## src/rtl/usb_pkg.sv

```systemverilog
// Shared constants and state encoding for the USB device endpoint responder.
// PIDs, endpoints and the device address are in transmission bit order.
package usb_pkg;

    localparam logic [7:0] PID_OUT   = 8'b1000_0111;
    localparam logic [7:0] PID_IN    = 8'b1001_0110;
    localparam logic [7:0] PID_DATA0 = 8'b1100_0011;
    localparam logic [7:0] PID_ACK   = 8'b0100_1011;
    localparam logic [7:0] PID_NAK   = 8'b0101_1010;

    localparam logic [3:0] EP4 = 4'b0010;
    localparam logic [3:0] EP8 = 4'b0001;

    localparam logic [6:0] DEV_ADDR_DEFAULT = 7'b1010000;

    typedef enum logic [2:0] {
        IDLE      = 3'd0,
        WAIT_DATA = 3'd1,
        MEM_RD    = 3'd2,
        MEM_WAIT  = 3'd3,
        SEND_DATA = 3'd4,
        WAIT_ACK  = 3'd5,
        SEND_HS   = 3'd6
    } state_e;

endpackage

```

## src/rtl/reverser.sv

```systemverilog
// Bitwise mirror of a W-bit word: bit i of the input lands on bit W-1-i.
// Converts between USB transmission (LSB-first) order and natural order.
module reverser #(
    parameter int W = 64
) (
    input  logic [W-1:0] din,
    output logic [W-1:0] dout
);

    for (genvar i = 0; i < W; i++) begin : g_bit
        assign dout[i] = din[W-1-i];
    end

endmodule

```

## src/rtl/usb_dev_endpoint.sv

```systemverilog
// Device-side responder: OUT/EP4 sets the memory page or writes a word, IN/EP8
// reads the page back as a DATA0 packet; every packet is answered with ACK/NAK.
module usb_dev_endpoint
    import usb_pkg::*;
#(
    parameter int unsigned TIMEOUT  = 255,
    parameter logic [6:0]  DEV_ADDR = DEV_ADDR_DEFAULT
) (
    input  logic        clk,
    input  logic        rst_b,
    input  logic        rx_valid,
    input  logic [7:0]  rx_pid,
    input  logic [6:0]  rx_addr,
    input  logic [3:0]  rx_endp,
    input  logic [63:0] rx_data,
    input  logic        rx_crc_ok,
    output logic        tx_start,
    output logic        tx_is_data,
    output logic [7:0]  tx_pid,
    output logic [63:0] tx_data,
    input  logic        tx_done,
    output logic [15:0] mem_addr,
    output logic        mem_rd,
    output logic        mem_wr,
    output logic [63:0] mem_wdata,
    input  logic [63:0] mem_rdata,
    output logic        addr_valid
);

    localparam int               CNT_W   = $clog2(TIMEOUT + 1);
    localparam logic [CNT_W-1:0] CNT_MAX = CNT_W'(TIMEOUT);

    state_e           state_q, state_d;
    logic [CNT_W-1:0] cnt_q, cnt_d;
    logic             tx_start_q, tx_start_d;
    logic             tx_is_data_q, tx_is_data_d;
    logic [7:0]       tx_pid_q, tx_pid_d;
    logic [63:0]      tx_data_q, tx_data_d;
    logic [15:0]      mem_addr_q, mem_addr_d;
    logic             mem_rd_q, mem_rd_d;
    logic             mem_wr_q, mem_wr_d;
    logic [63:0]      mem_wdata_q, mem_wdata_d;
    logic             addr_valid_q, addr_valid_d;

    logic [63:0] rx_rev;
    logic [63:0] rd_rev;
    logic        tok_ok;
    logic        out_tok;
    logic        in_tok;
    logic        cnt_exp;

    reverser #(.W(64)) u_rx_rev (.din(rx_data),   .dout(rx_rev));
    reverser #(.W(64)) u_rd_rev (.din(mem_rdata), .dout(rd_rev));

    always_comb begin
        tok_ok  = rx_valid && rx_crc_ok && (rx_addr == DEV_ADDR);
        out_tok = tok_ok && (rx_pid == PID_OUT) && (rx_endp == EP4);
        in_tok  = tok_ok && (rx_pid == PID_IN)  && (rx_endp == EP8);
        cnt_exp = (cnt_q == CNT_MAX);
    end

    always_comb begin
        state_d      = state_q;
        cnt_d        = cnt_q;
        tx_start_d   = 1'b0;
        tx_is_data_d = tx_is_data_q;
        tx_pid_d     = tx_pid_q;
        tx_data_d    = tx_data_q;
        mem_addr_d   = mem_addr_q;
        mem_rd_d     = 1'b0;
        mem_wr_d     = 1'b0;
        mem_wdata_d  = mem_wdata_q;
        addr_valid_d = addr_valid_q;

        case (state_q)
            IDLE: begin
                if (out_tok) begin
                    state_d = WAIT_DATA;
                    cnt_d   = '0;
                end else if (in_tok) begin
                    if (addr_valid_q) begin
                        state_d  = MEM_RD;
                        mem_rd_d = 1'b1;
                    end else begin
                        state_d      = SEND_HS;
                        tx_start_d   = 1'b1;
                        tx_is_data_d = 1'b0;
                        tx_pid_d     = PID_NAK;
                    end
                end
            end

            WAIT_DATA: begin
                if (rx_valid) begin
                    // Any packet here ends the transaction; only a good DATA0 earns an ACK.
                    state_d      = SEND_HS;
                    tx_start_d   = 1'b1;
                    tx_is_data_d = 1'b0;
                    tx_pid_d     = PID_NAK;
                    if (rx_crc_ok && (rx_pid == PID_DATA0)) begin
                        tx_pid_d = PID_ACK;
                        if (!addr_valid_q) begin
                            mem_addr_d   = rx_rev[15:0];
                            addr_valid_d = 1'b1;
                        end else begin
                            mem_wr_d     = 1'b1;
                            mem_wdata_d  = rx_rev;
                            addr_valid_d = 1'b0;
                        end
                    end
                end else if (cnt_exp) begin
                    state_d = IDLE;
                end else begin
                    cnt_d = cnt_q + 1'b1;
                end
            end

            MEM_RD: state_d = MEM_WAIT;

            MEM_WAIT: begin
                state_d      = SEND_DATA;
                tx_start_d   = 1'b1;
                tx_is_data_d = 1'b1;
                tx_pid_d     = PID_DATA0;
                tx_data_d    = rd_rev;
            end

            SEND_DATA: begin
                if (tx_done) begin
                    state_d = WAIT_ACK;
                    cnt_d   = '0;
                end
            end

            WAIT_ACK: begin
                // Only a host ACK consumes the page; anything else leaves it for a retry.
                if (rx_valid) begin
                    state_d = IDLE;
                    if (rx_pid == PID_ACK) begin
                        addr_valid_d = 1'b0;
                    end
                end else if (cnt_exp) begin
                    state_d = IDLE;
                end else begin
                    cnt_d = cnt_q + 1'b1;
                end
            end

            SEND_HS: begin
                if (tx_done) begin
                    state_d = IDLE;
                end
            end

            default: state_d = IDLE;
        endcase
    end

    always_ff @(posedge clk) begin
        if (!rst_b) begin
            state_q      <= IDLE;
            cnt_q        <= '0;
            tx_start_q   <= 1'b0;
            tx_is_data_q <= 1'b0;
            tx_pid_q     <= 8'b0;
            tx_data_q    <= 64'b0;
            mem_addr_q   <= 16'b0;
            mem_rd_q     <= 1'b0;
            mem_wr_q     <= 1'b0;
            mem_wdata_q  <= 64'b0;
            addr_valid_q <= 1'b0;
        end else begin
            state_q      <= state_d;
            cnt_q        <= cnt_d;
            tx_start_q   <= tx_start_d;
            tx_is_data_q <= tx_is_data_d;
            tx_pid_q     <= tx_pid_d;
            tx_data_q    <= tx_data_d;
            mem_addr_q   <= mem_addr_d;
            mem_rd_q     <= mem_rd_d;
            mem_wr_q     <= mem_wr_d;
            mem_wdata_q  <= mem_wdata_d;
            addr_valid_q <= addr_valid_d;
        end
    end

    assign tx_start   = tx_start_q;
    assign tx_is_data = tx_is_data_q;
    assign tx_pid     = tx_pid_q;
    assign tx_data    = tx_data_q;
    assign mem_addr   = mem_addr_q;
    assign mem_rd     = mem_rd_q;
    assign mem_wr     = mem_wr_q;
    assign mem_wdata  = mem_wdata_q;
    assign addr_valid = addr_valid_q;

endmodule

```

## config.mk

```make
export PLATFORM = ihp-sg13g2
export DESIGN_NAME = usb_dev_endpoint
export DESIGN_NICKNAME = d
export VERILOG_FILES = /design/src/rtl/usb_pkg.sv /design/src/rtl/reverser.sv /design/src/rtl/usb_dev_endpoint.sv
export SDC_FILE = /design/constraint.sdc
export NUM_CORES = 1
export LEC_CHECK = 0
export BUFFER_PORTS_ARGS = -buffer_cell sg13g2_buf_1
export CAP_MARGIN = 20
export CORE_ASPECT_RATIO = 0.9
export CORE_MARGIN = 22
export CORE_UTILIZATION = 30
export DETAILED_ROUTE_END_ITERATION = 12
export GPL_TIMING_DRIVEN = 0
export HOLD_SLACK_MARGIN = 0.08
export PLACE_DENSITY = 0.56
export SYNTH_ARGS = -nofsm -noshare
export SYNTH_HDL_FRONTEND = slang
export SYNTH_HIERARCHICAL = 1
export SYNTH_SLANG_ARGS = --single-unit
```

## constraint.sdc

```tcl
create_clock -name clk -period 2.11 [get_ports clk]
set_clock_uncertainty 0.2 [all_clocks]
set_input_delay 0.633 -clock clk [delete_from_list [all_inputs] [get_ports clk]]
set_output_delay 0.633 -clock clk [all_outputs]
set_load 0.01 [all_outputs]
```

Word level (Yosys, flattened, before mapping)
Index checks and enable logic that the tools add are counted.
- register bits after elaboration: 168
- output and inout port bits: 157
- bits of input ports: 152
- bitwise gates (word level): 4
- reduce and logical (&&, ||, !) cells: 20
- muxes and demuxes: 36
- add/subtract/negate cells: 1
- equal/unequal tests: 27
- operators with widths (kind ; number):
    2-to-1 mux 8 bit ; 8
    case mux 8 bit (3 select lines) ; 2
    equality test 8 bit (second input constant) ; 4
    2-to-1 mux 3 bit ; 8
    inequality test 2 bit (second input constant) ; 12
    case mux 3 bit (7 select lines) ; 1
    AND reduction 5 bit ; 3
    2-to-1 mux 1 bit ; 13
    AND reduction 4 bit ; 3
    equality test 3 bit (second input constant) ; 3
    adder 8 x 1 -> 8 bit (second input constant) ; 1
    equality test 8 x 7 -> 1 bit (second input constant) ; 1
    equality test 7 bit (second input constant) ; 1
    logical AND 1 bit ; 7
    equality test 3 x 2 -> 1 bit (second input constant) ; 2
    case mux 1 bit (3 select lines) ; 2
    nonzero test 3 bit ; 2
    2-to-1 mux 5 bit ; 1
    equality test 4 x 1 -> 1 bit (second input constant) ; 1
    equality test 4 x 2 -> 1 bit (second input constant) ; 1
    inverter 1 bit ; 4
    OR reduction 4 bit ; 1
    equality test 3 x 1 -> 1 bit (second input constant) ; 1
    zero test 3 bit ; 1
    5 further kinds ; 5

Logic depth before layout (Yosys ltp)
Gate-level depths: netlist (run 1).
- depth after elaboration: 7
- gate-level depth with buffers: 8
- mapped depth without buffers: 5

By module
Netlist (run 1), hierarchy kept.
- modules (own cells, without submodules) (module ; times used ; seq. area each (sq um) ; area an instance (sq um) ; cells each):
    usb_dev_endpoint ; 1 ; 8034.2 ; 13852.9 ; 732
    reverser ; 2 ; 0.0 ; 464.5 ; 64

Least setup slack after synthesis (run 1)
No wires, ideal clock.
- path kind: input to register
- start: input rx_pid[5]
- end: register mem_wdata_q[13] (netlist: mem_wdata[13])
- library setup time: 117 ps
- data required time: 1793 ps
- stages: 7
- slack: 253 ps
- arrival time: 1540 ps
- path through: nand2b_1 -> nor4_2 -> nand3_1 -> buf_8 -> buf_16 -> mux2_1 -> and2_1
- longest elaborated chain between the ends: 3
- ends and longest elaborated chain (item ; line ; RTL):
    start, declared ; usb_dev_endpoint.sv:12 ; input logic [7:0] rx_pid,
    equality test 8 bit ; usb_dev_endpoint.sv:100 ; if (rx_crc_ok && (rx_pid == PID_DATA0)) begin
    logical AND 1 bit ; usb_dev_endpoint.sv:100 ;
    AND reduction 4 bit (no source line) ; - ;
    end signal, assigned ; usb_dev_endpoint.sv:182 ; mem_wdata_q <= mem_wdata_d;
    end, declared ; usb_dev_endpoint.sv:42 ; logic [63:0] mem_wdata_q, mem_wdata_d;
No other way between the ends.
A chain may end at the register's enable or synchronous reset.

Worst setup path after layout (run 1)
- start: input rx_pid[5]
- end: register mem_wdata_q[26] (netlist: mem_wdata[26])
The elaborated chain is that of the path after synthesis.

==> results of run 1 <==
layout by cell type (no fill, tap or decap), types with 11 or more instances in the layout:
cell and instances:
a21oi_1 93, and2_1 75, buf_1 401, buf_16 22, buf_2 12, buf_8 35, dfrbpq_1 164, inv_1 17
mux2_1 67, nand2_1 92, nand2b_1 22, nand3_1 70, o21ai_1 11, tiehi 164
cell usage after synthesis:
master / n / area [sq um]
a21o_1: 3 / 38.1
a21oi_1: 93 / 844
a221oi_1: 7 / 102
a22oi_1: 1 / 10.8
and2_1: 75 / 680
and3_1: 4 / 50.8
and4_1: 2 / 29.0
buf_1: 176 / 1280
buf_16: 6 / 272
buf_2: 8 / 72.6
buf_8: 1 / 23.6
dfrbpq_1: 164 / 8030
inv_1: 13 / 70.8
mux2_1: 67 / 1220
nand2_1: 92 / 668
nand2b_1: 22 / 200
nand3_1: 70 / 635
nand3b_1: 3 / 38.1
nand4_1: 3 / 32.7
nor2_1: 11 / 79.8
nor2b_1: 8 / 72.6
nor3_1: 3 / 27.2
nor4_1: 3 / 32.7
nor4_2: 3 / 65.3
o21ai_1: 11 / 99.8
or2_1: 6 / 54.4
or3_1: 1 / 12.7
or4_1: 2 / 29.0
tiehi: 1 / 7.26
tielo: 1 / 7.26
metal layers:
metal | global-route usage [%] | share of wire (%) | vias to the layer above
Metal1 | - | - | 3593
Metal4 | 0 | 1.1 | 0
Metal5 | 0 | 0 | -
Metal3 | 11.1 | 43 | 55
Metal2 | 18.2 | 56 | 3030
registers in the layout, summed over array words and instances (netlist names), 3 cells and up:
register and flops:
mem_addr 16, mem_wdata 64, tx_data 64, state_q 3
tx_pid 5, cnt_q 8
final cells by class:
cell class | count | area (sq um) | share of cell area (%)
inverters | 13 | 70.8 | 0.369
plain buffers | 191 | 1650 | 8.57
clock buffers | 49 | 1500 | 7.84
clock inverters | 4 | 21.8 | 0.113
multi-input cells | 490 | 5020 | 26.2
flip-flops and latches | 164 | 8030 | 41.9
repair buffers | 230 | 1690 | 8.82
tie cells | 166 | 1200 | 6.28
through the flow:
step	power [W]	instance area (sq um)	setup TNS (ps)	instances
floorplan	0.00436	16000	0	1024
global placement	0.00440	17300	-5520	1201
detailed placement	0.00441	17600	-46780	1252
CTS	0.00778	19200	0	1306
global route	0.00794	19200	0	1307
finish	0.00772	19200	0	1307
what timing repair did:
item / in CTS / in global routing
hold buffers: 0 / 0
setup buffers: 1 / 1
setup endpoints to repair: 62 / 48
pin swaps: 1 / 3
endpoints found under the hold margin: 0 / 0
gates resized for setup: 3 / 5
cell families after synthesis:
logic type / Yosys count
mux: 67
flops: 164
compound gates: 115
simple gates: 308
buf+inv: 204
other cells: 2
final timing paths:
| kind | end | from | slack (ps) | cells past startpoint |
|---|---|---|---|---|
| worst max-delay path | mem_wdata[26]$_SDFFE_PN0P_ | rx_pid[5] | 80 | 10 |
| worst min register to register | tx_data[17]$_SDFFE_PN0P_ | tx_data[17]$_SDFFE_PN0P_ | 90 | 2 |
| worst min-delay path | tx_data[17]$_SDFFE_PN0P_ | tx_data[17]$_SDFFE_PN0P_ | 90 | 2 |
| worst max register to register | mem_wdata[26]$_SDFFE_PN0P_ | state_q[1]$_SDFFE_PN0P_ | 270 | 9 |
critical path: stages:
cell	delay (ps)
buf_1	50
nand2b_1	200
nor4_2	260
nand3_1	160
buf_8	120
buf_8	120
buf_16	90
buf_1	180
mux2_1	180
and2_1	90
power by group:
group          internal [W]   switching, W  total (W)
clock network       0.00225        0.00109    0.00334
logic             0.0000582       0.000108   0.000166
registers           0.00421  0.00000000219    0.00421
total               0.00652        0.00119    0.00772
==> out/metrics.yaml, run 1 <==
crit_fanout: 8
setup_ws_ps: 75.7
diodes: 0
drv_fanout: 1
syn_inst: 860
grt_pass1_vias: 7243
first_iter_violations: 241
yosys_warnings: 5
startpoint_type: "input pin"
grt_max_degree: 17
dp_slack_ps: -774
fin_nets: 1457
hold_viol_final: 0
min_path_type: "reg -> reg"
slew_viol_final: 0
routedWlPerCell_um: 29.5
die_w_um: 278
grt_util_all_layers_pct: 7.14
cts.path.max_buffers: 3
totalWireLength_um: 38500
rsz0062_at_grt: "false"
path_clk_slew_ps: 30
synth_comb_area_leader: "simple AND/OR/NAND/NOR gates"
setup_viol: 0
synth-compound-area-share_pct: 7.40
routabilityCongestion: 0.568
drt_first_pass_iters: 4
vias: 6678
worstPathArrival_ps: 2080
ctsHtreeMaxLevel: 5
numCtsBuffers: 49
power_density_nw_per_um2: 402
wl_metal4_um: 418
num_rows: 55
tightest_slew_ps: 365
yosys.area_share.simple_pct: 18.3
finalCritPeriodShare_pct: 96.4
antenna_found_initial: 0
die_h_um: 255
fillers: 3126
portBuffers: 177
power.leakage_nw: 1920
ios: 309
vias_per_cell: 5.11
gr-total-overflow: 0
critical_path_class: "in -> reg"
max-slew-margin-rel_pct: 85.4
grt_pass1_wl_um: 56200
max_freq_mhz: 492
synth.mux.area_fraction_pct: 8.22
cts_tree: "built"
clk_latency_ps: 360
synth_xor_xnor_area_share_pct: 0
detailedPlacementHpwl_um: 31600
wl_metal2_um: 21500
finalCriticalPeriod_ps: 2030
syn_area_sq_um: 14800
synth.distinct_cells: 30
outcome: "complete, but fails checks"
syn_area_per_cell_sq_um: 17.2
clock-sinks: 164
failed_checks: "fanout limit"
drc: 0
ys_seq_area_share_pct: 54.4
cp.required_ps: 2160
dieArea_sq_um: 70800
fin_util_pct: 39.5
ys_ff_latch: 164
vdd_drop_max_v: 0.00417
nWellTaps: 0
endpoint_kind: "register"
drive_gt1_share_pct: 5.59
start_util_pct: 30.4
detail-route-antenna-nets: 0
syn2layout_area_growth_pct: 29.9
wl_metal3_um: 16500
coreArea_sq_um: 48600
root_buffer: "buf_8"
hold_ws_ps: 92.6
cap_violations: 0
No activity file was read; power rests on OpenSTA's default activity.
==> inputs of run 2 (changes only) <==
SYNTH_HIERARCHICAL = unset   (was 1)
==> run 2 against run 1 <==
  * The flow still finishes with violations (fanout limit)
  * Synthesized area shrank 5.3%
  * Synthesized cell count is 16% lower
  * Non-clock buffer count fell by 1
  * Via count shrank 1.8%
  * Design area rose by 0.58%
  * Utilization up 2.1 points
  * Worst hold slack barely moved
  * Die area fell by 4.4%
  * Sequential share of layout area down 0.24 points
  * Register-to-register slack is essentially flat
  * Global-route usage hardly changed
  * Sequential power rose by 2%
==> out/metrics.yaml, run 2 <==
min_path_type: "reg -> reg"
root_buffer: "buf_8"
syn_area_sq_um: 14000  # -5.3%
dpl_cell_area_sq_um: 17800  # +0.82%
synth.most_common_cell: "dfrbpq_1"
yosys_warnings: 1  # -4
power_w: 0.00834  # +8.0%
grt_pass1_wl_um: 53800  # -4.3%
ys_seq_area_share_pct: 57.4  # +3.0 points
clk_latency_ps: 370  # about the same
worstPathArrival_ps: 2020  # -60 ps
start_util_pct: 30.2  # -0.26 points
dieArea_sq_um: 67700  # -4.4%
endpoint_kind: "register"
fin_util_pct: 41.6  # +2.1 points
vias_per_cell: 5.05  # -1.1%
cp.required_ps: 2160  # about the same
num_rows: 54  # -1.8%
drv_fanout: 1  # unchanged
grt_util_all_layers_pct: 7.17  # +0.035 points
tightest_slew_ps: 295  # -70.2 ps
nWellTaps: 0  # unchanged
routabilityCongestion: 0.580  # +2.3%
cts_hold_buf: 0  # unchanged
cap_violations: 0  # unchanged
failed_checks: "fanout limit"
cts_tree: "built"
synth_top_area_share_pct: 57.4  # +3.0 points
slew_viol_final: 0  # unchanged
grt_max_degree: 17  # unchanged
detailedPlacementHpwl_um: 30200  # -4.5%
totalWireLength_um: 36700  # -4.6%
drt_first_pass_iters: 4  # unchanged
vdd_drop_max_v: 0.00505  # +21%
final_cell_mix: "buf_1, dfrbpq_1, tiehi, and2_1"
fin_nets: 1448  # -0.62%
grtUsagemetal3_pct: 11.2  # +0.14 points
antenna_found_initial: 0  # unchanged
synth.distinct_cells: 33  # +10%
power.leakage_nw: 1800  # -6.2%
syn_area_per_cell_sq_um: 19.3  # +12%
outcome: "complete, but fails checks"
die_h_um: 249  # -2.2%
ys_ff_latch: 164  # unchanged
coreArea_sq_um: 46400  # -4.4%
numCtsBuffers: 49  # unchanged
path_clk_slew_ps: 30  # about the same
hold_ws_ps: 92.7  # +0.0870 ps
crit_fanout: 8  # unchanged
clock-sinks: 164  # unchanged
rsz0062_at_grt: "false"
cts.path.max_buffers: 3  # unchanged
layout.cells.most_common: "buf_1"
yosys_most_used_dff: "dfrbpq_1"
diodes: 0  # unchanged
wl_metal3_um: 15600  # -5.7%
finalSetupTns_ps: 0  # unchanged
syn_inst: 726  # -16%
drive_gt1_share_pct: 5.70  # +0.12 points
vias: 6561  # -1.8%
detail-route-antenna-nets: 0  # unchanged
critical_path_class: "in -> reg"
ctsHtreeMaxLevel: 5  # unchanged
finalCritPeriodShare_pct: 93.5  # -2.9 points
synth_commonest_cells: "dfrbpq_1, and2_1, mux2_1, nand2_1, a21oi_1"
drc: 0  # unchanged
startpoint_type: "input pin"
syn2layout_area_growth_pct: 37.8
finalCriticalPeriod_ps: 1970  # -61.6 ps
hold_viol_final: 0  # unchanged
grt_pass1_vias: 7078  # -2.3%
stdcell_area_sq_um: 19300  # +0.58%
wl_metal2_um: 21000  # -2.7%
max-slew-margin-rel_pct: 88.2  # +2.8 points
max_freq_mhz: 507  # +3.1%
die_w_um: 272  # -2.2%
post-synth-top-area-cell: "dfrbpq_1"
gr-total-overflow: 0  # unchanged
routedWlPerCell_um: 28.3  # -4.0%
setup_viol: 0  # unchanged
portBuffers: 305  # +72%
ios: 309  # unchanged
metal2_usage_pct: 18.2  # about the same
globalRoutemetal4Util_pct: 0  # unchanged
power_density_nw_per_um2: 432  # +7.4%
first_iter_violations: 244  # +1.2%
synthTopCellsByArea: "dfrbpq_1, mux2_1, and2_1, a21oi_1, nand3_1"
grt-busiest-layer: "Metal2"
wl_metal4_um: 165  # -61%
==> run 2: cell count changes after synthesis, moves of 8 or more <==
cell,change
a21oi_1,-17
nand2b_1,-18
and2_1,+10
nand2_1,-12
mux2_1,+13
buf_1,-130
o21ai_1,+8
==> run 2: layer usage <==
metal   vias up  share of wire [%]
Metal1     3580                  -
Metal2     2940                 57
Metal3       41                 42
Metal4        0               0.45
Metal5        -                  0
==> run 2: worst max-delay path, cell delays in order <==
cell	delay [ps]
buf_1	50
nand2b_1	180
nor3_1	160
nand4_1	160
buf_4	130
buf_4	150
buf_16	110
buf_1	180
mux2_1	180
and2_1	80
==> run 2: logic make-up after synthesis <==
family          Yosys count  share of synthesized area (%)
other cells               2                          0.104
flops                   164                           57.4
compound gates          109                           7.42
buf+inv                  78                           6.22
simple gates            293                           18.5
mux                      80                           10.4
==> run 2: path summary, 6_finish.rpt <==
path,startpoint,endpoint,slack [ps],cells after the start
worst max-delay path,rx_pid[2],mem_wdata[15]$_SDFFE_PN0P_,140,10
worst min register to register,tx_data[48]$_SDFFE_PN0P_,tx_data[48]$_SDFFE_PN0P_,90,2
worst min-delay path,tx_data[48]$_SDFFE_PN0P_,tx_data[48]$_SDFFE_PN0P_,90,2
worst max register to register,state_q[0]$_SDFFE_PN0P_,mem_wdata[15]$_SDFFE_PN0P_,260,11
==> run 2: final cells by class <==
cell class / count / area, sq um
clock buffers: 49 / 1500
inverters: 13 / 70.8
plain buffers: 65 / 800
fillers: 2858 / 27100
repair buffers: 355 / 2580
flip-flops and latches: 164 / 8030
multi-input cells: 482 / 5090
clock inverters: 4 / 21.8
tie cells: 166 / 1200
==> run 2: metrics by stage <==
| step | setup slack (ps) | cells |
|---|---|---|
| final | 137 | 1298 |
| after global routing | 26.1 | 1298 |
| after CTS | 29.8 | 1298 |
| after detailed placement | -537 | 1245 |
| after global placement | -28.3 | 1195 |
| after floorplan | 243 | 890 |
==> run 2: power by group <==
group | switching, W | internal [W] | total (W)
Sequential | 0.0000125 | 0.00428 | 0.00429
Combinational | 0.000493 | 0.000242 | 0.000735
Clock | 0.00106 | 0.00225 | 0.00331
==> run 2: repair_timing <==
action / 4_1_cts / 5_1_grt
gates resized for setup: 1 / 1
endpoints found under the setup margin: 40 / 40
setup buffers: 0 / 0
